Note: the PDK is modified. The flow below ran on ASAP7 with modified .lib files, in which the cells' delays, pin capacitances and power were randomly rescaled. The results are therefore not those of the original ASAP7. The other PDK files (.lef, .gds, wire RC) are unchanged.

### src/rtl/noc_pkg.sv
// Shared port codes, port count and arbiter FSM encoding for the NoC switch allocator.
package noc_pkg;

    localparam int NUM_PORTS = 5;

    localparam logic [2:0] NONE = 3'd0;
    localparam logic [2:0] P1   = 3'd1;
    localparam logic [2:0] P2   = 3'd2;
    localparam logic [2:0] P3   = 3'd3;
    localparam logic [2:0] P4   = 3'd4;
    localparam logic [2:0] P5   = 3'd5;

    typedef enum logic {
        ST_IDLE   = 1'b0,
        ST_LOCKED = 1'b1
    } arb_state_e;

    // Invalid codes (0, 6, 7) map to an all-zero vector, so they can never match a request.
    function automatic logic [NUM_PORTS-1:0] port_onehot(input logic [2:0] code);
        logic [NUM_PORTS-1:0] vec;
        vec = '0;
        for (int i = 0; i < NUM_PORTS; i++) begin
            if (code == 3'(i + 1)) begin
                vec[i] = 1'b1;
            end
        end
        return vec;
    endfunction

    function automatic logic [2:0] next_port(input logic [2:0] code);
        return (code == P5) ? P1 : code + 3'd1;
    endfunction

endpackage

### src/rtl/out_arbiter.sv
// Per-output arbiter: round-robin pick of one input, then lock to it until its tail flit transfers.
module out_arbiter
    import noc_pkg::*;
(
    input  logic                 clk,
    input  logic                 rst,
    input  logic [NUM_PORTS-1:0] cand,
    input  logic [NUM_PORTS-1:0] req_valid,
    input  logic [NUM_PORTS-1:0] req_tail,
    input  logic                 out_ready,
    output logic [2:0]           sa,
    output logic [NUM_PORTS-1:0] grant,
    output arb_state_e           state_dbg
);

    arb_state_e           state_q, state_d;
    logic [2:0]           owner_q, owner_d;
    logic [2:0]           ptr_q, ptr_d;
    logic [2:0]           winner;
    logic                 found;
    logic [2:0]           scan;
    logic [NUM_PORTS-1:0] owner_hit;
    logic                 xfer;
    logic                 tail_xfer;

    // Search starts at the pointer and wraps 5 -> 1; the first candidate seen wins.
    always_comb begin
        winner = NONE;
        found  = 1'b0;
        scan   = ptr_q;
        for (int off = 0; off < NUM_PORTS; off++) begin
            if (!found && |(cand & port_onehot(scan))) begin
                winner = scan;
                found  = 1'b1;
            end
            scan = next_port(scan);
        end
    end

    always_comb begin
        owner_hit = port_onehot(owner_q);
        xfer      = (state_q == ST_LOCKED) && |(req_valid & owner_hit) && out_ready;
        tail_xfer = xfer && |(req_tail & owner_hit);
        grant     = xfer ? owner_hit : '0;
    end

    always_comb begin
        state_d = state_q;
        owner_d = owner_q;
        ptr_d   = ptr_q;
        case (state_q)
            ST_IDLE: begin
                if (found) begin
                    state_d = ST_LOCKED;
                    owner_d = winner;
                end
            end
            ST_LOCKED: begin
                if (tail_xfer) begin
                    state_d = ST_IDLE;
                    owner_d = NONE;
                    ptr_d   = next_port(owner_q);
                end
            end
            default: begin
                state_d = ST_IDLE;
                owner_d = NONE;
            end
        endcase
    end

    always_ff @(posedge clk) begin
        if (rst) begin
            state_q <= ST_IDLE;
            owner_q <= NONE;
            ptr_q   <= P1;
        end else begin
            state_q <= state_d;
            owner_q <= owner_d;
            ptr_q   <= ptr_d;
        end
    end

    // Owner is cleared on release, so the register alone carries the IDLE/LOCKED view of sa.
    assign sa        = owner_q;
    assign state_dbg = state_q;

endmodule

### src/rtl/switch_allocator.sv
// Five-output switch allocator: fans each input's request to its target output arbiter and ORs the grants.
module switch_allocator
    import noc_pkg::*;
(
    input  logic                 clk,
    input  logic                 rst,
    input  logic [NUM_PORTS-1:0] req_valid,
    input  logic [2:0]           dst1,
    input  logic [2:0]           dst2,
    input  logic [2:0]           dst3,
    input  logic [2:0]           dst4,
    input  logic [2:0]           dst5,
    input  logic [NUM_PORTS-1:0] req_tail,
    input  logic [NUM_PORTS-1:0] out_ready,
    output logic [2:0]           sa1,
    output logic [2:0]           sa2,
    output logic [2:0]           sa3,
    output logic [2:0]           sa4,
    output logic [2:0]           sa5,
    output logic [NUM_PORTS-1:0] grant,
    output logic [NUM_PORTS-1:0] dbg_locked
);

    // Handshake: a head flit of input i moves in a cycle when req_valid[i-1] and
    // out_ready of its locked output are both high; grant[i-1] reports exactly that cycle.

    logic [2:0]           dst_arr   [NUM_PORTS];
    logic [2:0]           sa_arr    [NUM_PORTS];
    logic [NUM_PORTS-1:0] cand      [NUM_PORTS];
    logic [NUM_PORTS-1:0] grant_arr [NUM_PORTS];
    arb_state_e           state_arr [NUM_PORTS];

    assign dst_arr[0] = dst1;
    assign dst_arr[1] = dst2;
    assign dst_arr[2] = dst3;
    assign dst_arr[3] = dst4;
    assign dst_arr[4] = dst5;

    always_comb begin
        for (int k = 0; k < NUM_PORTS; k++) begin
            for (int i = 0; i < NUM_PORTS; i++) begin
                cand[k][i] = req_valid[i] && (dst_arr[i] == 3'(k + 1));
            end
        end
    end

    for (genvar k = 0; k < NUM_PORTS; k++) begin : g_out
        out_arbiter u_arb (
            .clk       (clk),
            .rst       (rst),
            .cand      (cand[k]),
            .req_valid (req_valid),
            .req_tail  (req_tail),
            .out_ready (out_ready[k]),
            .sa        (sa_arr[k]),
            .grant     (grant_arr[k]),
            .state_dbg (state_arr[k])
        );
        assign dbg_locked[k] = (state_arr[k] == ST_LOCKED);
    end

    always_comb begin
        grant = '0;
        for (int k = 0; k < NUM_PORTS; k++) begin
            grant = grant | grant_arr[k];
        end
    end

    assign sa1 = sa_arr[0];
    assign sa2 = sa_arr[1];
    assign sa3 = sa_arr[2];
    assign sa4 = sa_arr[3];
    assign sa5 = sa_arr[4];

endmodule

### config.mk
export PLATFORM = asap7
export DESIGN_NAME = switch_allocator
export DESIGN_NICKNAME = d
export VERILOG_FILES = /design/src/rtl/noc_pkg.sv /design/src/rtl/out_arbiter.sv /design/src/rtl/switch_allocator.sv
export SDC_FILE = /design/constraint.sdc
export NUM_CORES = 1
export LEC_CHECK = 0
export BUFFER_PORTS_ARGS = -buffer_cell BUFx3_ASAP7_75t_R
export CAP_MARGIN = 0
export CORE_MARGIN = 0.5
export CORE_UTILIZATION = 55
export CORNER = TC
export DETAILED_ROUTE_END_ITERATION = 8
export GPL_TIMING_DRIVEN = 0
export PLACE_DENSITY = 0.79
export SLEW_MARGIN = 20
export SYNTH_ARGS = -nofsm -noshare
export SYNTH_HDL_FRONTEND = slang
export SYNTH_HIERARCHICAL = 1
export SYNTH_MINIMUM_KEEP_SIZE = 0
export SYNTH_SLANG_ARGS = --single-unit
export TC_NLDM_LIB_FILES = /design/modified/asap7sc7p5t_AO_RVT_TT_nldm_211120.lib /design/modified/asap7sc7p5t_INVBUF_RVT_TT_nldm_220122.lib /design/modified/asap7sc7p5t_OA_RVT_TT_nldm_211120.lib /design/modified/asap7sc7p5t_SIMPLE_RVT_TT_nldm_211120.lib /design/modified/asap7sc7p5t_SEQ_RVT_TT_nldm_220123.lib
export TNS_END_PERCENT = 20
### constraint.sdc
# times in ps, capacitances in fF
create_clock -name clk -period 383 [get_ports clk]
set_clock_uncertainty 5 [all_clocks]
set_input_delay 57.45 -clock clk [delete_from_list [all_inputs] [get_ports clk]]
set_output_delay 57.45 -clock clk [all_outputs]
set_load 2 [all_outputs]
### asap7_excerpts/config.mk
# From asap7/config.mk (excerpt)
# A value set with ?= is a default, which the design's own settings replace.
export DONT_USE_CELLS          = *x1p*_ASAP7* *xp*_ASAP7*
export DONT_USE_CELLS          += SDF* ICG*
export IO_PLACER_H             ?= M4
export IO_PLACER_V             ?= M5
export MIN_ROUTING_LAYER       ?= M2
export MIN_CLK_ROUTING_LAYER   ?= M4
export MAX_ROUTING_LAYER       ?= M7
### asap7_excerpts/tech.lef
# From asap7/lef/asap7_tech_1x_201209.lef (excerpt)
LAYER M1
  TYPE ROUTING ;
  DIRECTION VERTICAL ;
  PITCH 0.036 ;
  WIDTH 0.018 ;
END M1
LAYER M2
  TYPE ROUTING ;
  DIRECTION HORIZONTAL ;
  WIDTH 0.018 ;
  PITCH 0.045 0.036 ;
END M2
LAYER M3
  TYPE ROUTING ;
  DIRECTION VERTICAL ;
  PITCH 0.036 ;
  WIDTH 0.018 ;
END M3
LAYER M4
  TYPE ROUTING ;
  DIRECTION HORIZONTAL ;
  PITCH 0.048 ;
  WIDTH 0.024 ;
END M4
LAYER M5
  TYPE ROUTING ;
  DIRECTION VERTICAL ;
  PITCH 0.048 ;
  WIDTH 0.024 ;
END M5
LAYER M6
  TYPE ROUTING ;
  DIRECTION HORIZONTAL ;
  PITCH 0.064 ;
  WIDTH 0.032 ;
END M6
LAYER M7
  TYPE ROUTING ;
  DIRECTION VERTICAL ;
  PITCH 0.064 ;
  WIDTH 0.032 ;
  TYPE ROUTING ;
  DIRECTION VERTICAL ;
END M7
# From asap7/lef/asap7sc7p5t_28_R_1x_220121a.lef (excerpt)
SITE asap7sc7p5t
  CLASS CORE ;
  SIZE 0.054 BY 0.270 ;
END asap7sc7p5t
### asap7_excerpts/setRC.tcl
# From asap7/setRC.tcl (excerpt)
# kohm/um and fF/um, for estimates until the routed wires are extracted.
set_layer_rc -layer M2 -resistance 4.62311E-02 -capacitance 1.84542E-01
set_layer_rc -layer M3 -resistance 3.63251E-02 -capacitance 1.53955E-01
set_layer_rc -layer M4 -resistance 2.03083E-02 -capacitance 1.89434E-01
set_layer_rc -layer M5 -resistance 1.93005E-02 -capacitance 1.71593E-01
set_layer_rc -layer M6 -resistance 1.18619E-02 -capacitance 1.76146E-01
set_layer_rc -layer M7 -resistance 1.25311E-02 -capacitance 1.47030E-01
set_wire_rc -signal -resistance 3.23151E-02 -capacitance 1.73323E-01
set_wire_rc -clock -resistance 5.13971E-02 -capacitance 1.44549E-01
### asap7_excerpts/modified/cells.lib
/* modified .lib: these are not the original PDK's values */
/* Excerpt of the modified library that the flow read. Cells: for some kinds of gate, the type with
   the most instances after synthesis (run 1). Some cells of the worst setup path after synthesis
   (run 1) are included. Some of that path's arcs have their delay table, with only the index points
   near the path's slews and loads. Further tables are examples, with their first few index points
   only. Units and nominal conditions, the same in each file, are given once. Other cells,
   attributes and tables are omitted. */
/* /design/modified/asap7sc7p5t_AO_RVT_TT_nldm_211120.lib (modified) */
library (asap7sc7p5t_AO_RVT_TT_nldm_211120) {
  delay_model : table_lookup;
  capacitive_load_unit (1,ff);
  leakage_power_unit : "1pW";
  time_unit : "1ps";
  voltage_unit : "1V";
  input_threshold_pct_fall : 50;
  input_threshold_pct_rise : 50;
  nom_voltage : 0.7;
  output_threshold_pct_fall : 50;
  output_threshold_pct_rise : 50;
  slew_lower_threshold_pct_fall : 10;
  slew_lower_threshold_pct_rise : 10;
  slew_upper_threshold_pct_fall : 90;
  slew_upper_threshold_pct_rise : 90;
  lu_table_template (delay_template_7x7_x1) {
    variable_1 : input_net_transition;
    variable_2 : total_output_net_capacitance;
  }
  power_lut_template (power_template_7x7_x1) {
    variable_1 : input_transition_time;
    variable_2 : total_output_net_capacitance;
  }
  cell (AO21x1_ASAP7_75t_R) {
    area : 0.08748;
    leakage_power () {
      value : 61.8798;
    }
    pin (Y) {
      direction : output;
      function : "(A1 * A2) + (B)";
      max_capacitance : 46.08;
      timing () {
        related_pin : "A2";
        timing_sense : positive_unate;
        timing_type : combinational;
        cell_rise (delay_template_7x7_x1) {
          index_1 ("5, 10, 20");
          index_2 ("0.72, 1.44");
          values ( \
            "16.8038, 20.1051", \
            "18.3292, 21.6238", \
            "21.2231, 24.5057" \
          );
        }
      }
      internal_power () {
        related_pin : "B";
        when : "(!A1 * !A2)";
        rise_power (power_template_7x7_x1) {
          index_1 ("5, 10");
          index_2 ("0.72, 1.44");
          values ( \
            "0.163737, 0.170304", \
            "0.156997, 0.163194" \
          );
        }
      }
    }
    pin (A1) {
      direction : input;
      capacitance : 0.756194;
      rise_capacitance : 0.756194;
      fall_capacitance : 0.744571;
    }
    pin (A2) {
      direction : input;
      capacitance : 0.775227;
      rise_capacitance : 0.775227;
      fall_capacitance : 0.77467;
    }
    pin (B) {
      direction : input;
      capacitance : 0.776202;
      rise_capacitance : 0.767734;
      fall_capacitance : 0.776202;
    }
  }
}
/* /design/modified/asap7sc7p5t_INVBUF_RVT_TT_nldm_220122.lib (modified) */
library (asap7sc7p5t_INVBUF_RVT_TT_nldm_211120) {
  lu_table_template (delay_template_7x7_x1) {
    variable_1 : input_net_transition;
    variable_2 : total_output_net_capacitance;
  }
  cell (BUFx6f_ASAP7_75t_R) {
    area : 0.1458;
    leakage_power () {
      value : 261.934;
    }
    pin (Y) {
      direction : output;
      function : "A";
      max_capacitance : 184.32;
      timing () {
        related_pin : "A";
        timing_sense : positive_unate;
        timing_type : combinational;
        cell_rise (delay_template_7x7_x1) {
          index_1 ("10, 20");
          index_2 ("2.88, 5.76");
          values ( \
            "17.0767, 19.5899", \
            "20.5145, 23.0175" \
          );
        }
      }
    }
    pin (A) {
      direction : input;
      capacitance : 1.09461;
      rise_capacitance : 1.09354;
      fall_capacitance : 1.09461;
    }
  }
  cell (INVx1_ASAP7_75t_R) {
    area : 0.04374;
    leakage_power () {
      value : 34.2764;
    }
    pin (Y) {
      direction : output;
      function : "!A";
      max_capacitance : 46.08;
      timing () {
        related_pin : "A";
        timing_sense : negative_unate;
        timing_type : combinational;
        cell_rise (delay_template_7x7_x1) {
          index_1 ("5, 10");
          index_2 ("1.44, 2.88, 5.76");
          values ( \
            "13.1873, 20.8712, 36.1473", \
            "15.5653, 23.1993, 38.5089" \
          );
        }
      }
    }
    pin (A) {
      direction : input;
      capacitance : 0.725316;
      rise_capacitance : 0.725316;
      fall_capacitance : 0.724987;
    }
  }
}
/* /design/modified/asap7sc7p5t_OA_RVT_TT_nldm_211120.lib (modified) */
library (asap7sc7p5t_OA_RVT_TT_nldm_211120) {
  lu_table_template (delay_template_7x7_x1) {
    variable_1 : input_net_transition;
    variable_2 : total_output_net_capacitance;
  }
  cell (OA31x2_ASAP7_75t_R) {
    area : 0.2187;
    pin (Y) {
      direction : output;
      function : "(A1 * B1) + (A2 * B1) + (A3 * B1)";
      max_capacitance : 92.16;
      timing () {
        related_pin : "A1";
        timing_sense : positive_unate;
        timing_type : combinational;
        cell_rise (delay_template_7x7_x1) {
          index_1 ("10, 20");
          index_2 ("1.44, 2.88");
          values ( \
            "41.9662, 47.736", \
            "46.3841, 52.1604" \
          );
        }
      }
    }
    pin (A1) {
      direction : input;
      capacitance : 1.04047;
      rise_capacitance : 1.02136;
      fall_capacitance : 1.04047;
    }
    pin (A2) {
      direction : input;
      capacitance : 1.04585;
      rise_capacitance : 1.02866;
      fall_capacitance : 1.04585;
    }
    pin (A3) {
      direction : input;
      capacitance : 1.2551;
      rise_capacitance : 1.2551;
      fall_capacitance : 1.25336;
    }
    pin (B1) {
      direction : input;
      capacitance : 0.592124;
      rise_capacitance : 0.592124;
      fall_capacitance : 0.582978;
    }
  }
  cell (OAI21x1_ASAP7_75t_R) {
    area : 0.11664;
    leakage_power () {
      value : 70.0425;
    }
    pin (Y) {
      direction : output;
      function : "(!A1 * !A2) + (!B)";
      max_capacitance : 46.08;
    }
    pin (A1) {
      direction : input;
      capacitance : 1.31263;
      rise_capacitance : 1.31263;
      fall_capacitance : 1.29452;
    }
    pin (A2) {
      direction : input;
      capacitance : 1.12395;
      rise_capacitance : 1.12395;
      fall_capacitance : 1.12386;
    }
    pin (B) {
      direction : input;
      capacitance : 1.47581;
      rise_capacitance : 1.47329;
      fall_capacitance : 1.47581;
    }
  }
}
/* /design/modified/asap7sc7p5t_SIMPLE_RVT_TT_nldm_211120.lib (modified) */
library (asap7sc7p5t_SIMPLE_RVT_TT_nldm_211120) {
  lu_table_template (delay_template_7x7_x1) {
    variable_1 : input_net_transition;
    variable_2 : total_output_net_capacitance;
  }
  power_lut_template (power_template_7x7_x1) {
    variable_1 : input_transition_time;
    variable_2 : total_output_net_capacitance;
  }
  cell (AND2x2_ASAP7_75t_R) {
    area : 0.08748;
    leakage_power () {
      value : 124.322;
    }
    pin (Y) {
      direction : output;
      function : "(A * B)";
      max_capacitance : 92.16;
      internal_power () {
        related_pin : "B";
        rise_power (power_template_7x7_x1) {
          index_1 ("5, 10, 20");
          index_2 ("1.44, 2.88, 5.76");
          values ( \
            "0.295914, 0.309311, 0.323028", \
            "0.290198, 0.303448, 0.31748", \
            "0.279903, 0.287592, 0.29983" \
          );
        }
      }
    }
    pin (A) {
      direction : input;
      capacitance : 0.517159;
      rise_capacitance : 0.517159;
      fall_capacitance : 0.50301;
    }
    pin (B) {
      direction : input;
      capacitance : 0.563165;
      rise_capacitance : 0.562847;
      fall_capacitance : 0.563165;
    }
  }
  cell (AND4x2_ASAP7_75t_R) {
    area : 0.11664;
    pin (Y) {
      direction : output;
      function : "(A * B * C * D)";
      max_capacitance : 92.16;
      timing () {
        related_pin : "D";
        timing_sense : positive_unate;
        timing_type : combinational;
        cell_rise (delay_template_7x7_x1) {
          index_1 ("10, 20, 40, 80");
          index_2 ("2.88, 5.76");
          values ( \
            "55.6455, 65.9181", \
            "57.7758, 68.0535", \
            "61.4587, 71.7307", \
            "67.4096, 77.8856" \
          );
        }
      }
    }
    pin (A) {
      direction : input;
      capacitance : 0.635689;
      rise_capacitance : 0.634653;
      fall_capacitance : 0.635689;
    }
    pin (B) {
      direction : input;
      capacitance : 0.589736;
      rise_capacitance : 0.589736;
      fall_capacitance : 0.578038;
    }
    pin (C) {
      direction : input;
      capacitance : 0.587091;
      rise_capacitance : 0.587091;
      fall_capacitance : 0.573984;
    }
    pin (D) {
      direction : input;
      capacitance : 0.605423;
      rise_capacitance : 0.605423;
      fall_capacitance : 0.591847;
    }
  }
  cell (NAND2x1_ASAP7_75t_R) {
    area : 0.08748;
    leakage_power () {
      value : 59.3031;
    }
    pin (Y) {
      direction : output;
      function : "(!A) + (!B)";
      max_capacitance : 46.08;
      timing () {
        related_pin : "A";
        timing_sense : negative_unate;
        timing_type : combinational;
        cell_rise (delay_template_7x7_x1) {
          index_1 ("5, 10, 20");
          index_2 ("0.72, 1.44, 2.88");
          values ( \
            "11.311, 14.542, 20.8439", \
            "13.1808, 16.5179, 22.7987", \
            "17.1683, 20.4424, 26.801" \
          );
        }
      }
    }
    pin (A) {
      direction : input;
      capacitance : 1.21793;
      rise_capacitance : 1.21793;
      fall_capacitance : 1.17338;
    }
    pin (B) {
      direction : input;
      capacitance : 1.21811;
      rise_capacitance : 1.21628;
      fall_capacitance : 1.21811;
    }
  }
  cell (NOR2x1_ASAP7_75t_R) {
    area : 0.08748;
    leakage_power () {
      value : 50.8789;
    }
    pin (Y) {
      direction : output;
      function : "(!A * !B)";
      max_capacitance : 46.08;
      timing () {
        related_pin : "A";
        timing_sense : negative_unate;
        timing_type : combinational;
        cell_rise (delay_template_7x7_x1) {
          index_1 ("5, 10, 20");
          index_2 ("0.72, 1.44");
          values ( \
            "9.59102, 12.4904", \
            "11.1448, 14.0671", \
            "13.6119, 16.8636" \
          );
        }
      }
    }
    pin (A) {
      direction : input;
      capacitance : 0.921251;
      rise_capacitance : 0.886644;
      fall_capacitance : 0.921251;
    }
    pin (B) {
      direction : input;
      capacitance : 0.935806;
      rise_capacitance : 0.935806;
      fall_capacitance : 0.933533;
    }
  }
  cell (OR3x1_ASAP7_75t_R) {
    area : 0.08748;
    leakage_power () {
      value : 65.1991;
    }
    pin (Y) {
      direction : output;
      function : "(A) + (B) + (C)";
      max_capacitance : 46.08;
      timing () {
        related_pin : "A";
        timing_sense : positive_unate;
        timing_type : combinational;
        cell_rise (delay_template_7x7_x1) {
          index_1 ("5, 10, 20, 40");
          index_2 ("0.72, 1.44");
          values ( \
            "17.4292, 21.4382", \
            "19.6243, 23.6257", \
            "23.3906, 27.4017", \
            "28.3434, 32.4537" \
          );
        }
      }
    }
    pin (A) {
      direction : input;
      capacitance : 0.621084;
      rise_capacitance : 0.621084;
      fall_capacitance : 0.618883;
    }
    pin (B) {
      direction : input;
      capacitance : 0.580715;
      rise_capacitance : 0.56883;
      fall_capacitance : 0.580715;
    }
    pin (C) {
      direction : input;
      capacitance : 0.581015;
      rise_capacitance : 0.568022;
      fall_capacitance : 0.581015;
    }
  }
  cell (XOR2x2_ASAP7_75t_R) {
    area : 0.16038;
    leakage_power () {
      value : 134.005;
    }
    pin (Y) {
      direction : output;
      function : "(A * !B) + (!A * B)";
      max_capacitance : 92.16;
      timing () {
        related_pin : "A";
        timing_sense : positive_unate;
        timing_type : combinational;
        when : "!B";
        cell_rise (delay_template_7x7_x1) {
          index_1 ("5, 10");
          index_2 ("1.44, 2.88, 5.76");
          values ( \
            "23.5173, 27.5057, 34.3412", \
            "24.7488, 28.7345, 35.5699" \
          );
        }
      }
    }
    pin (A) {
      direction : input;
      capacitance : 0.994504;
      rise_capacitance : 0.906279;
      fall_capacitance : 0.994504;
    }
    pin (B) {
      direction : input;
      capacitance : 1.04979;
      rise_capacitance : 1.04979;
      fall_capacitance : 1.04148;
    }
  }
}
/* /design/modified/asap7sc7p5t_SEQ_RVT_TT_nldm_220123.lib (modified) */
library (asap7sc7p5t_SEQ_RVT_TT_nldm_220123) {
  lu_table_template (delay_template_7x7) {
    variable_1 : input_net_transition;
    variable_2 : total_output_net_capacitance;
  }
  power_lut_template (passive_power_template_7x1) {
    variable_1 : input_transition_time;
  }
  cell (DFFHQNx1_ASAP7_75t_R) {
    area : 0.2916;
    leakage_power () {
      value : 151.626;
    }
    pin (QN) {
      direction : output;
      function : "IQN";
      max_capacitance : 46.08;
      timing () {
        related_pin : "CLK";
        timing_sense : non_unate;
        timing_type : rising_edge;
        cell_rise (delay_template_7x7) {
          index_1 ("5, 10");
          index_2 ("0.72, 1.44");
          values ( \
            "42.6659, 47.1002", \
            "44.2363, 48.6756" \
          );
        }
      }
    }
    pin (CLK) {
      direction : input;
      capacitance : 0.560188;
      rise_capacitance : 0.559871;
      fall_capacitance : 0.560188;
      internal_power () {
        when : "(!D * !QN)";
        fall_power (passive_power_template_7x1) {
          index_1 ("5, 10, 20");
          values ( \
            "0.711558, 0.707302, 0.699987" \
          );
        }
      }
    }
    pin (D) {
      direction : input;
      capacitance : 0.65941;
      rise_capacitance : 0.65941;
      fall_capacitance : 0.655733;
    }
    ff (IQN,IQNN) {
      clocked_on : "CLK";
      next_state : "!D";
    }
  }
}
The following results are with the modified .lib, not the original.
== Word-level counts from Yosys, hierarchy flattened ==
Index checks and enable logic that the tools add are counted.
Cells by class
  add/sub/neg operators: 25
  equal/unequal tests: 185
  multiplexer cells: 260
  bitwise logic cells: 44
  reductions and logical operators: 125
Operators with widths (number)
  $eq A3 B2 Y1 const B: 70
  $eq A3 B3 Y1 const B: 70
  $mux W1: 185
  $mux W3: 60
  $and A5 B5 Y5: 35
  $reduce_or A5 Y1: 35
  $eq A3 B1 Y1 const B: 35
  $add A3 B1 Y3 const B: 25
  $logic_and A1 B1 Y1: 60
  $pmux W3 S2: 5
  $mux W5: 5
  $logic_not A1 Y1: 20
  $or A5 B5 Y5: 4
  $reduce_and A2 Y1: 10
  $ne A2 B1 Y1 const B: 5
  $ne A2 B2 Y1 const B: 5
  $pmux W1 S2: 5
  $not A1 Y1: 5
Word-level totals
  bits in registers: 35
  bits of input ports: 32
  output and inout bits: 25
  word-level logic and storage cells: 654

== Depth between registers and ports, before layout ==
Gate-level depths: netlist (run 1).
  word-level depth: 19
  gate-level depth with buffers: 10
  gate-level depth less buffers: 9

== Modules after synthesis ==
The synthesis (run 1) kept the hierarchy.
Modules (own cells, without submodules)
  out_arbiter: instances 5, cells each 156, area an instance 18.677 um^2, sequential area each 2.041 um^2
  switch_allocator: instances 1, cells each 45, area an instance 4.155 um^2, sequential area each 0.000 um^2

== Worst setup path after synthesis (run 1) ==
No wires, ideal clock.
  path kind: input to register
  start: input dst4[2]
  end: register g_out[0].u_arb.owner_q[1]
  library setup time: 19.0 ps
  data arrival time: 389.1 ps
  required time: 359.0 ps
  slack: -30.1 ps
  cell stages on the path: 10
  path buffers: 1
  path through: INVx1 AND4x2 AND2x2 AND2x2 OR3x1 BUFx6f OA211x2 OA31x2 AO21x1 OA31x2
RTL lines
  start, declared: RTL line switch_allocator.sv:11  | input logic [2:0] dst4,
  end signal, assigned: RTL line out_arbiter.sv:79  | owner_q <= owner_d;
  end, declared: RTL line out_arbiter.sv:17  | logic [2:0] owner_q, owner_d;

== Use of the excerpt's cells after synthesis (run 1) ==
Cells by type
  AND2x2: number 95, area 8.311 um^2
  AO21x1: number 90, area 7.873 um^2
  NAND2x1: number 50, area 4.374 um^2
  DFFHQNx1: number 35, area 10.206 um^2
  INVx1: number 35, area 1.531 um^2
  AND4x2: number 30, area 3.499 um^2
  OAI21x1: number 30, area 3.499 um^2
  BUFx6f: number 25, area 3.645 um^2
  OA31x2: number 20, area 4.374 um^2
  OR3x1: number 20, area 1.750 um^2
  NOR2x1: number 15, area 1.312 um^2
  XOR2x2: number 10, area 1.604 um^2
  other types (27): number 370, area 45.562 um^2
  total: number 825, area 97.540 um^2

== Worst setup path after synthesis (run 1), arc by arc ==
No wires, ideal clock.
Launch
  path kind: input to register
  arrival at the input port: 57.4 ps
Arcs
  INVx1: timing arc A->Y, edge in and out fall->rise, slew at the input 0.0 ps, load capacitance 1.82 fF, arc delay 12.8 ps
  AND4x2: timing arc D->Y, edge in and out rise->rise, slew at the input 23.7 ps, load capacitance 3.21 fF, arc delay 59.6 ps
  AND2x2: timing arc B->Y, edge in and out rise->rise, slew at the input 33.5 ps, load capacitance 1.69 fF, arc delay 37.7 ps
  AND2x2: timing arc B->Y, edge in and out rise->rise, slew at the input 18.1 ps, load capacitance 1.83 fF, arc delay 32.8 ps
  OR3x1: timing arc A->Y, edge in and out rise->rise, slew at the input 18.6 ps, load capacitance 1.09 fF, arc delay 24.9 ps
  BUFx6f: timing arc A->Y, edge in and out rise->rise, slew at the input 17.6 ps, load capacitance 5.38 fF, arc delay 21.9 ps
  OA211x2: timing arc A1->Y, edge in and out rise->rise, slew at the input 12.8 ps, load capacitance 1.02 fF, arc delay 39.0 ps
  OA31x2: timing arc A1->Y, edge in and out rise->rise, slew at the input 18.6 ps, load capacitance 0.78 fF, arc delay 43.1 ps
  AO21x1: timing arc A2->Y, edge in and out rise->rise, slew at the input 15.5 ps, load capacitance 1.26 fF, arc delay 22.4 ps
  OA31x2: timing arc A3->Y, edge in and out rise->rise, slew at the input 15.5 ps, load capacitance 0.66 fF, arc delay 37.4 ps
At the end point
  data arrival time: 389.1 ps
  required time: 359.0 ps
  slack: -30.1 ps

The following results are with the modified .lib, not the original.
==> results of run 1 <==
[flip-flops by register name, summed over array words and instances, names as in the netlist]
name / flops
g_out.u_arb/state_dbg: 5
g_out.u_arb/ptr_q: 15
g_out.u_arb/sa: 15
[worst max-delay path, cell delays in order, from the launching register on]
cell and delay [ps]:
DFFHQNx1 52, BUFx6f 23, INVx4 11, BUFx3 20, AO21x1 25, AOI22x1 24, AOI21x1 27, AND4x1 33
OR5x1 62, BUFx3 25
[cell type report]
type,count,share of cell area [%]
buffer,65,7.943
clock buffer,5,0.4448
clock inverter,3,0.2033
inverter,60,4.321
multi-input combinational,665,67.20
sequential,35,8.934
tap,98,2.491
timing repair buffer,108,8.464
[path summary, 6_finish.rpt]
check | depth (start not counted) | from | slack [ps] | endpoint
max reg2reg | 9 | g_out[0].u_arb/ptr_q[2] | -13 | g_out[0].u_arb/sa[1]
min reg2reg | 3 | g_out[0].u_arb/state_dbg | 89 | g_out[0].u_arb/state_dbg
min | 2 | rst | 14 | g_out[0].u_arb/state_dbg
max | 9 | g_out[3].u_arb/sa[0] | -44 | grant[1]
[layer usage]
| layer | up-vias | wire length [um] |
|---|---|---|
| M3 | 510 | 1114 |
| M5 | 0 | 33 |
| M4 | 46 | 279 |
| M6 | 0 | 0 |
| M2 | 4462 | 851 |
| M1 | 3255 | - |
| M7 | - | 0 |
[repair_timing]
item | CTS | global route
setup buffers | 46 | 7
resized for setup | 57 | 5
endpoints found under the hold margin | 0 | 0
setup endpoints to repair | 19 | 20
pin swaps | 45 | 16
[cell usage after synthesis]
master,n,area (um^2)
XNOR2x2,5,0.8019
NOR3x1,10,1.604
AO31x2,5,1.166
AND4x2,30,3.499
INVx4,5,0.4374
AO32x1,15,1.750
OAI21x1,30,3.499
AND2x4,20,2.916
AND3x1,60,5.249
OA31x2,20,4.374
AO21x1,90,7.873
AND4x1,20,2.041
BUFx12f,10,2.624
OR4x1,5,0.5103
INVx5,5,0.5103
AO221x1,15,2.187
OR3x1,20,1.750
OA211x2,25,2.916
OR2x2,10,0.8748
AOI221x1,10,2.041
BUFx3,10,0.8748
AO211x2,5,1.166
OA21x2,20,2.041
XNOR2x1,5,0.8748
AOI22x1,15,2.187
BUFx2,20,1.458
OR5x1,5,0.5832
AND3x4,5,1.021
DFFHQNx1,35,10.21
INVx3,10,0.7290
NOR2x1,15,1.312
INVx1,35,1.531
INVx2,5,0.2916
XOR2x2,10,1.604
AND2x2,95,8.311
AOI21x1,35,4.082
AOI211x1,15,2.624
BUFx6f,25,3.645
NAND2x1,50,4.374
[power by group through the flow]
stage | logic, uW | clock network (uW) | registers [uW]
4_1_cts | 266 | 75.9 | 155
3_3_place_gp | 227 | 0 | 160
5_1_grt | 281 | 78.6 | 155
3_5_place_dp | 228 | 0 | 161
2_1_floorplan | 187 | 0 | 160
6_report | 273 | 75.1 | 155
[through the flow]
step / cell area (um^2) / setup slack, ps / hold WS, ps
2_1_floorplan: 99.57 / -5.997 / 79.41
3_3_place_gp: 107.2 / -69.32 / 82.61
3_5_place_dp: 107.2 / -70.16 / 82.96
4_1_cts: 114.0 / -38.55 / 13.02
5_1_grt: 114.7 / -50.64 / 12.30
6_report: 114.7 / -43.72 / 14.02
[cell families after synthesis]
kind of cell	share of synthesized area [%]
xor+xnor	3.363
buf+inv	12.41
simple gates	34.90
flops	10.46
compound gates	38.86
==> results.sh, run 1 <==
export IMPL_tightestPinTransition_ps=76.16
export IMPL_grt_overflow_total=0
export IMPL_worst_slack_ps=-43.72
export IMPL_cts_sinks=35
export IMPL_setup_violations=20
export IMPL_peakVddDrop_v=0.001837
export IMPL_place_congestion=0.6074
export IMPL_coreArea_um2=175.0
export IMPL_rsz0062_at_grt="yes"
export IMPL_p_leak_uw=0.09420
export IMPL_layout_common_cells="BUFx3 (108), AO21x1 (90), AND2x2 (73), AND3x1 (55), NAND2x1 (50)"
export IMPL_start_kind="register"
export IMPL_dp_cells=978
export IMPL_ff_latch_area_um2=10.25
export IMPL_m4_usage_pct=3.751
export IMPL_p_total_uw=502.8
export IMPL_violations="setup timing"
export IMPL_drtIter0Drc=288
export IMPL_avgViaCountPerCell=7.962
export IMPL_min_period_ps=426.7
export IMPL_io_buffers=55
export IMPL_max_freq_mhz=2343
export IMPL_firstDrtPassIters=4
export IMPL_p_per_area_mw_per_mm2=4383
export IMPL_use_m2_pct=32.44
export IMPL_power_switching_uw=182.5
export IMPL_multiInputGateArea_um2=77.10
export IMPL_tns_ps=-288.5
export IMPL_outcome="complete, but fails checks"
export IMPL_busiest_layer="M2"
export IMPL_clk_pin_slew_ps=28
export IMPL_final_hold_violation_count=0
export IMPL_path_class="register to primary output"
export IMPL_drive_above_1_share_pct=51.43
export IMPL_sequentialPowerShare_pct=30.8
export IMPL_postSynthCellCount=825
export IMPL_numCtsBuffers=5
export IMPL_synthesis_area_um2=97.54
export IMPL_share_comb_of_total_power_pct=54.2
export IMPL_initial_core_util_pct=55.73
export IMPL_cts_tree="built"
export IMPL_syn_nets=857
export IMPL_postCtsHoldBufs=0
export IMPL_n_antenna_cell=0
export IMPL_path_max_fanout=5
export IMPL_yosys_warnings=37
export IMPL_clockRootBuffer="BUFx4"
export IMPL_grt_pass1_vias=7474
export IMPL_p_int_uw=320.2
export IMPL_hpwl_um=1722
export IMPL_wl_per_cell_um=2.193
export IMPL_final_common_cell="BUFx3"
export IMPL_fillCellCount=982
export IMPL_clock_latency_ps=62
export IMPL_area_delta_synth_final_pct=17.62
export IMPL_relSlewSlack_pct=76.20
export IMPL_final_nets=972
export IMPL_die_w_um=14.32
export IMPL_maxSlewViolCount=0
export IMPL_maxCapViolCount=0
export IMPL_cts_max_level=2
export IMPL_fin_crit_sh_pct=111.4
export IMPL_final_util_pct=65.55
export IMPL_clkPwrFrac_pct=14.9
export IMPL_grt_max_degree=13
export IMPL_grt_total_usage_pct=13.26
export IMPL_final_instance_count_excl_fill=1039
export IMPL_synth_seq_area_share_pct=10.46
export IMPL_synth_distinct_cells=39
export IMPL_num_vias=8273
export IMPL_cp_required_ps=321
export IMPL_die_area_um2=205.0
export IMPL_sw_frac_of_total_pct=36.29
export IMPL_ios=57
export IMPL_drcViolationCount=0
export IMPL_ant_nets=0
export IMPL_grt_m3_usage_pct=26.30
export IMPL_rows=49
export IMPL_synth_seq_cells=35
export IMPL_worstPathArrival_ps=364
export IMPL_grt_first_pass_wirelength_um=3607
export IMPL_drt_wl_total_um=2279
export IMPL_fp_dieH_um=14.32
export IMPL_cts_buffer_depth=2
export IMPL_hold_path_class="input port to register"
export IMPL_critical_path_endpoint_type="primary output"
export IMPL_syn_area_per_cell_um2=0.1182
(Power assumes the default switching activity.)
==> run 2, diff against run 1 <==
- ABC_AREA: default -> 1
- PLACE_DENSITY: 0.79 -> 0.75
- clock period: 383 -> 410 ps (I/O delays scaled with it)
The following results are with the modified .lib, not the original.
==> run 2 against run 1 <==
Compared with the run above: the flow still finishes with violations (setup timing); hold slack gained 7.7 ps; critical path depth grew 4; area after synthesis grew 19%; count of clock-buffer cells in the layout grew 2; critical endpoint is now grant[2]; first-iteration DRC count shrank 63%; design area grew 13%.
==> results.sh, run 2 <==
export IMPL_r2r_end="g_out[2].u_arb/sa[1]"
export IMPL_synthAdderAreaFrac_pct=0
export IMPL_n_antenna_cell=0
export IMPL_critical_path_endpoint_type="primary output"
export IMPL_avgViaCountPerCell=7.072
export IMPL_outcome="complete, but fails checks"
export IMPL_clk_pin_slew_ps=26
export IMPL_m4_length_um=218
export IMPL_synth_comb_area_leader="simple AND/OR/NAND/NOR gates"
export IMPL_drtIter0Drc=106
export IMPL_syn_nets=1011
export IMPL_maxSlewViolCount=0
export IMPL_area_delta_synth_final_pct=11.95
export IMPL_share_comb_of_total_power_pct=43.2
export IMPL_p_total_uw=393.5
export IMPL_ant_nets=0
export IMPL_path_class="register to primary output"
export IMPL_num_vias=8338
export IMPL_numCtsBuffers=5
export IMPL_wl_per_cell_um=1.964
export IMPL_grt_pass1_vias=7791
export IMPL_final_util_pct=62.83
export IMPL_power_switching_uw=149.4
export IMPL_setup_violations=5
export IMPL_p_leak_uw=0.08726
export IMPL_cts_sinks=35
export IMPL_synth_main_ff_cell="DFFHQNx1"
export IMPL_synth_compound_area_share_pct=16.76
export IMPL_cp_required_ps=344
export IMPL_min_period_ps=459.1
export IMPL_path_max_fanout=4
export IMPL_synth_xor_area_share_pct=0
export IMPL_sequentialPowerShare_pct=35.1
export IMPL_firstDrtPassIters=4
export IMPL_violations="setup timing"
export IMPL_synth_distinct_cells=34
export IMPL_sw_frac_of_total_pct=37.96
export IMPL_rsz0062_at_grt="yes"
export IMPL_coreArea_um2=207.1
export IMPL_rows=53
export IMPL_regToRegStartpoint="g_out[2].u_arb/ptr_q[0]"
export IMPL_maxCapViolCount=0
export IMPL_hold_path_cell_count=2
export IMPL_layout_common_cells="NOR2x1 (147), NOR3x1 (130), NAND2x1 (116), BUFx3 (96), AOI21x1 (78)"
export IMPL_p_int_uw=244.0
export IMPL_min_delay_worst_endpoint="g_out[3].u_arb/sa[1]"
export IMPL_worst_slack_ps=-49.14
export IMPL_grt_overflow_total=0
export IMPL_hold_path_class="input port to register"
export IMPL_synth_top_area_share_pct=17.94
export IMPL_holdWs_ps=21.68
export IMPL_relSlewSlack_pct=72.81
export IMPL_synthesis_area_um2=116.2
export IMPL_die_w_um=15.54
export IMPL_wirelength_m2_um=904
export IMPL_postSynthCellCount=979
export IMPL_ios=57
export IMPL_async_flop_share_pct=0
export IMPL_yosys_area_top_type="NOR3x1"
export IMPL_drt_wl_total_um=2316
export IMPL_clock_latency_ps=62
export IMPL_drcViolationCount=0
export IMPL_yosys_top_cells_count="NOR2x1 (147), NOR3x1 (130), NAND2x1 (121)"
export IMPL_cts_buffer_depth=2
export IMPL_worstPathArrival_ps=393
export IMPL_ff2ff_setup_slack_ps=28
export IMPL_drive_above_1_share_pct=33.55
export IMPL_cts_tree="built"
export IMPL_tns_ps=-204.2
export IMPL_fillCellCount=1113
export IMPL_cts_max_level=2
export IMPL_start_kind="register"
export IMPL_place_congestion=0.5753
export IMPL_synth_seq_area_share_pct=8.781
export IMPL_grt_max_degree=12
export IMPL_synth_seq_cells=35
export IMPL_initial_core_util_pct=56.13
export IMPL_startpoint="g_out[4].u_arb/sa[2]"
export IMPL_fin_crit_sh_pct=112.0
export IMPL_yosys_top_cells_area="NOR3x1 (18%), NOR2x1 (11%), NAND2x1 (9.1%)"
export IMPL_final_nets=1104
export IMPL_fp_dieH_um=15.54
export IMPL_clockRootBuffer="BUFx4"
export IMPL_p_per_area_mw_per_mm2=3024
export IMPL_yosys_warnings=37
export IMPL_peakVddDrop_v=0.001484
export IMPL_dp_cells=1137
export IMPL_max_freq_mhz=2178
export IMPL_tightestPinTransition_ps=87.02
export IMPL_die_area_um2=241.4
export IMPL_post_synth_top_count_cell="NOR2x1"
export IMPL_io_buffers=52
export IMPL_final_common_cell="NOR2x1"
export IMPL_grt_first_pass_wirelength_um=3765
export IMPL_postCtsHoldBufs=0
export IMPL_grt_total_usage_pct=11.76
export IMPL_min_from="rst"
export IMPL_route_m3_wl_um=1176
export IMPL_hpwl_um=1880
export IMPL_synthSimpleGateAreaFrac_pct=61.77
export IMPL_syn_area_per_cell_um2=0.1187
export IMPL_clkPwrFrac_pct=21.7
export IMPL_ff2ff_path_depth=12
export IMPL_final_instance_count_excl_fill=1179
export IMPL_final_hold_violation_count=0
[run 2: worst max-delay path by stage]
| stage | to | cells past startpoint |
|---|---|---|
| 3_5_place_dp | g_out[2].u_arb/sa[1] | 15 |
| 6_report | grant[2] | 13 |
| 5_1_grt | grant[1] | 12 |
| 3_3_place_gp | g_out[2].u_arb/sa[1] | 15 |
| 2_1_floorplan | grant[1] | 8 |
| 4_1_cts | grant[1] | 12 |
[run 2: cells by family (layout without fill, tap and decap cells)]
family | Yosys count | after routing
and+or+nand+nor | 602 | 602
AOI/OAI and AO/OA | 171 | 171
DFF | 35 | 35
buffers and inverters | 171 | 265
[run 2: area by class of cell]
class | count | area (um^2) | area share [%]
inverters | 115 | 7.975 | 6.129
repair buffers | 86 | 7.582 | 5.826
flip-flops and latches | 35 | 10.28 | 7.899
clock inverters | 1 | 0.08748 | 0.06723
multi-input cells | 773 | 92.76 | 71.28
plain buffers | 56 | 7.436 | 5.714
well taps | 106 | 3.091 | 2.375
clock buffers | 7 | 0.9185 | 0.7059
[run 2: metal layers]
metal | track usage (%) | share of wire, %
M2 | 28.91 | 39
M3 | 24.50 | 51
M4 | 2.088 | 9.4
M5 | 0.9735 | 0.73
M6 | 0 | 0
M7 | 0 | 0
[run 2: per-stage QoR]
stage	setup WS (ps)	instance area (um^2)
after floorplan	5.309	116.3
after global placement	-45.59	123.9
after detailed placement	-48.35	123.9
after CTS	-44.02	130.0
after global routing	-64.04	130.1
final	-49.14	130.1
[run 2: what timing repair did]
action,in CTS,in global routing
resized for setup,66,1
pin swaps,11,2
setup buffers,33,1
endpoints found under the setup margin,5,6
[run 2: critical path: stages (launching register included)]
cell	delay, ps
DFFHQNx1	50
BUFx6f	23
INVx5	13
NAND2x2	12
INVx2	19
AND3x1	41
AOI211x1	16
AO21x2	33
INVx2	17
BUFx3	20
AND2x2	26
NOR3x1	16
NAND2x1	19
BUFx3	23
[run 2: power groups by stage]
stage                     combinational [uW]  sequential [uW]  clock (uW)
after floorplan                          126              143           0
after global placement                   154              143           0
after detailed placement                 155              143           0
after CTS                                169              138        85.1
after global routing                     176              139        88.9
final                                    170              138        85.2
==> run 3, diff against run 2 <==
==> constraint.sdc (replaced) <==
# times in ps, capacitances in fF
create_clock -name clk -period 410 [get_ports clk]
set_clock_uncertainty 5 [all_clocks]
set_input_delay 41 -clock clk [delete_from_list [all_inputs] [get_ports clk]]
set_output_delay 41 -clock clk [all_outputs]
set_load 2 [all_outputs]
The following results are with the modified .lib, not the original.
==> run 3 against run 2 <==
Compared with the run above: the flow still finishes with violations (setup timing); sequential power is essentially flat; first-iteration DRC count grew 25%; critical path depth shrank 3; sequential share of layout area is essentially flat; design area grew 0.15%; critical endpoint is now grant[1]; highest routed layer unchanged.
==> results.sh, run 3 (synthesis results as in run 2) <==
export IMPL_critical_path_endpoint_type="primary output"
export IMPL_firstDrtPassIters=4
export IMPL_ant_nets=0
export IMPL_design_area_um2=130.3
export IMPL_final_instance_count_excl_fill=1183
export IMPL_cpPeakStageDelay_ps=52
export IMPL_num_vias=8320
export IMPL_dp_cells=1137
export IMPL_path_max_fanout=6
export IMPL_grt_overflow_total=0
export IMPL_violations="setup timing"
export IMPL_wl_per_cell_um=1.930
export IMPL_ff2ff_path_depth=11
export IMPL_clockRootBuffer="BUFx4"
export IMPL_final_hold_violation_count=0
export IMPL_numCtsBuffers=5
export IMPL_relSlewSlack_pct=72.33
export IMPL_initial_core_util_pct=56.13
export IMPL_start_kind="register"
export IMPL_tightestPinTransition_ps=88.53
export IMPL_grt_total_usage_pct=11.73
export IMPL_place_area_um2=123.9
export IMPL_maxSlewViolCount=0
export IMPL_min_period_ps=432.2
export IMPL_outcome="complete, but fails checks"
export IMPL_ios=57
export IMPL_io_buffers=52
export IMPL_die_area_um2=241.4
export IMPL_clock_latency_ps=60
export IMPL_worst_path_max_delay_cell="DFFHQNx1"
export IMPL_cts_buffer_depth=2
export IMPL_drtIter0Drc=132
export IMPL_final_util_pct=62.93
export IMPL_rsz0062_at_grt="yes"
export IMPL_hold_path_class="input port to register"
export IMPL_max_freq_mhz=2314
export IMPL_hpwl_um=1861
export IMPL_layout_common_cells="NOR2x1 (147), NOR3x1 (130), NAND2x1 (116), BUFx3 (98), AOI21x1 (78)"
export IMPL_path_class="register to primary output"
export IMPL_drt_wl_total_um=2283
export IMPL_fp_dieH_um=15.54
export IMPL_drcViolationCount=0
export IMPL_place_ws_ps=-27.33
export IMPL_fin_crit_sh_pct=105.4
export IMPL_crit_chain="BUFx6f > BUFx3 > AND3x4 > AOI211x1 > AO21x2 > INVx2 > AND4x1 > NOR2x1 > NAND3x1 > BUFx3"
export IMPL_cts_tree="built"
export IMPL_place_congestion=0.5814
export IMPL_postCtsHoldBufs=0
export IMPL_clk_pin_slew_ps=28
export IMPL_grt_first_pass_wirelength_um=3779
export IMPL_avgViaCountPerCell=7.033
export IMPL_maxCapViolCount=0
export IMPL_final_nets=1108
export IMPL_worst_slack_ps=-22.17
export IMPL_grt_max_degree=13
export IMPL_worstPathArrival_ps=386
export IMPL_cts_sinks=35
export IMPL_crit_family="simple AND/OR/NAND/NOR gates"
export IMPL_rows=53
export IMPL_grt_pass1_vias=7854
export IMPL_p_total_uw=378.1
export IMPL_cts_max_level=2
export IMPL_p_per_area_mw_per_mm2=2901
export IMPL_drive_above_1_share_pct=33.80
export IMPL_final_common_cell="NOR2x1"
export IMPL_cp_required_ps=364
export IMPL_coreArea_um2=207.1
export IMPL_n_antenna_cell=0
export IMPL_p_leak_uw=0.08755
export IMPL_cp_common_cell="BUFx3"
export IMPL_die_w_um=15.54
export IMPL_area_delta_synth_final_pct=12.12
export IMPL_setup_violations=4
export IMPL_cp_num_buf_inv=4
export IMPL_path_depth=10
export IMPL_peakVddDrop_v=0.001666
export IMPL_hold_path_cell_count=2
run 3: cell count changes in the layout (fill, tap and decap cells not counted):
cell	delta
BUFx10	-2
BUFx3	+2
INVx2	+2
INVx5	+2
BUFx4f	+1
BUFx6f	+1
INVx3	-1
INVx4	-1
run 3: repair_timing:
action | in CTS | in global routing
setup endpoints to repair | 5 | 5
resized for setup | 73 | 0
endpoints found under the hold margin | 0 | 0
pin swaps | 13 | 6
setup buffers | 37 | 1
run 3: routing by layer:
metal | vias to the layer above | routed length (um) | global-route usage (%)
M1 | 3419 | - | -
M2 | 4473 | 876 | 28.97
M3 | 391 | 1162 | 24.27
M4 | 37 | 217 | 1.975
M5 | 0 | 27 | 1.242
M6 | 0 | 0 | 0
M7 | - | 0 | 0
run 3: worst register-to-register path: stages, from the launching register on:
cell	delay (ps)
DFFHQNx1	57
BUFx12f	29
INVx13	21
NAND2x2	34
NOR2x2	32
AOI211x1	39
NAND2x2	40
NOR3x2	37
AOI21x1	39
NOR3x1	23
NOR2x1	17
NOR2x1	12
run 3: through the flow:
| stage | setup TNS [ps] | hold slack (ps) |
|---|---|---|
| 2_1_floorplan | 0 | 65.74 |
| 3_3_place_gp | -351.4 | 69.17 |
| 3_5_place_dp | -419.0 | 69.60 |
| 4_1_cts | -52.78 | 0.5857 |
| 5_1_grt | -124.3 | 2.987 |
| 6_report | -57.19 | 4.139 |
run 3: layout make-up:
type | count | area (um^2)
multi-input combinational | 773 | 92.76
fill | 1121 | 76.78
sequential | 35 | 10.28
timing repair buffer | 90 | 7.990
inverter | 115 | 7.990
buffer | 56 | 7.465
tap | 106 | 3.091
clock buffer | 5 | 0.5103
clock inverter | 3 | 0.2333
run 3: worst paths after layout:
| path | to | slack, ps | startpoint |
|---|---|---|---|
| max reg2reg | g_out[1].u_arb/sa[0] | 23 | g_out[1].u_arb/ptr_q[0] |
| min | g_out[3].u_arb/sa[1] | 4 | rst |
| max | grant[1] | -22 | g_out[0].u_arb/sa[2] |
| min reg2reg | g_out[0].u_arb/ptr_q[1] | 69 | g_out[0].u_arb/ptr_q[1] |
run 3: report_power, final:
part	total, uW	internal (uW)	switching (uW)
combinational	172	69.8	102
sequential	138	134	4.00
clock	68.0	24.7	43.3
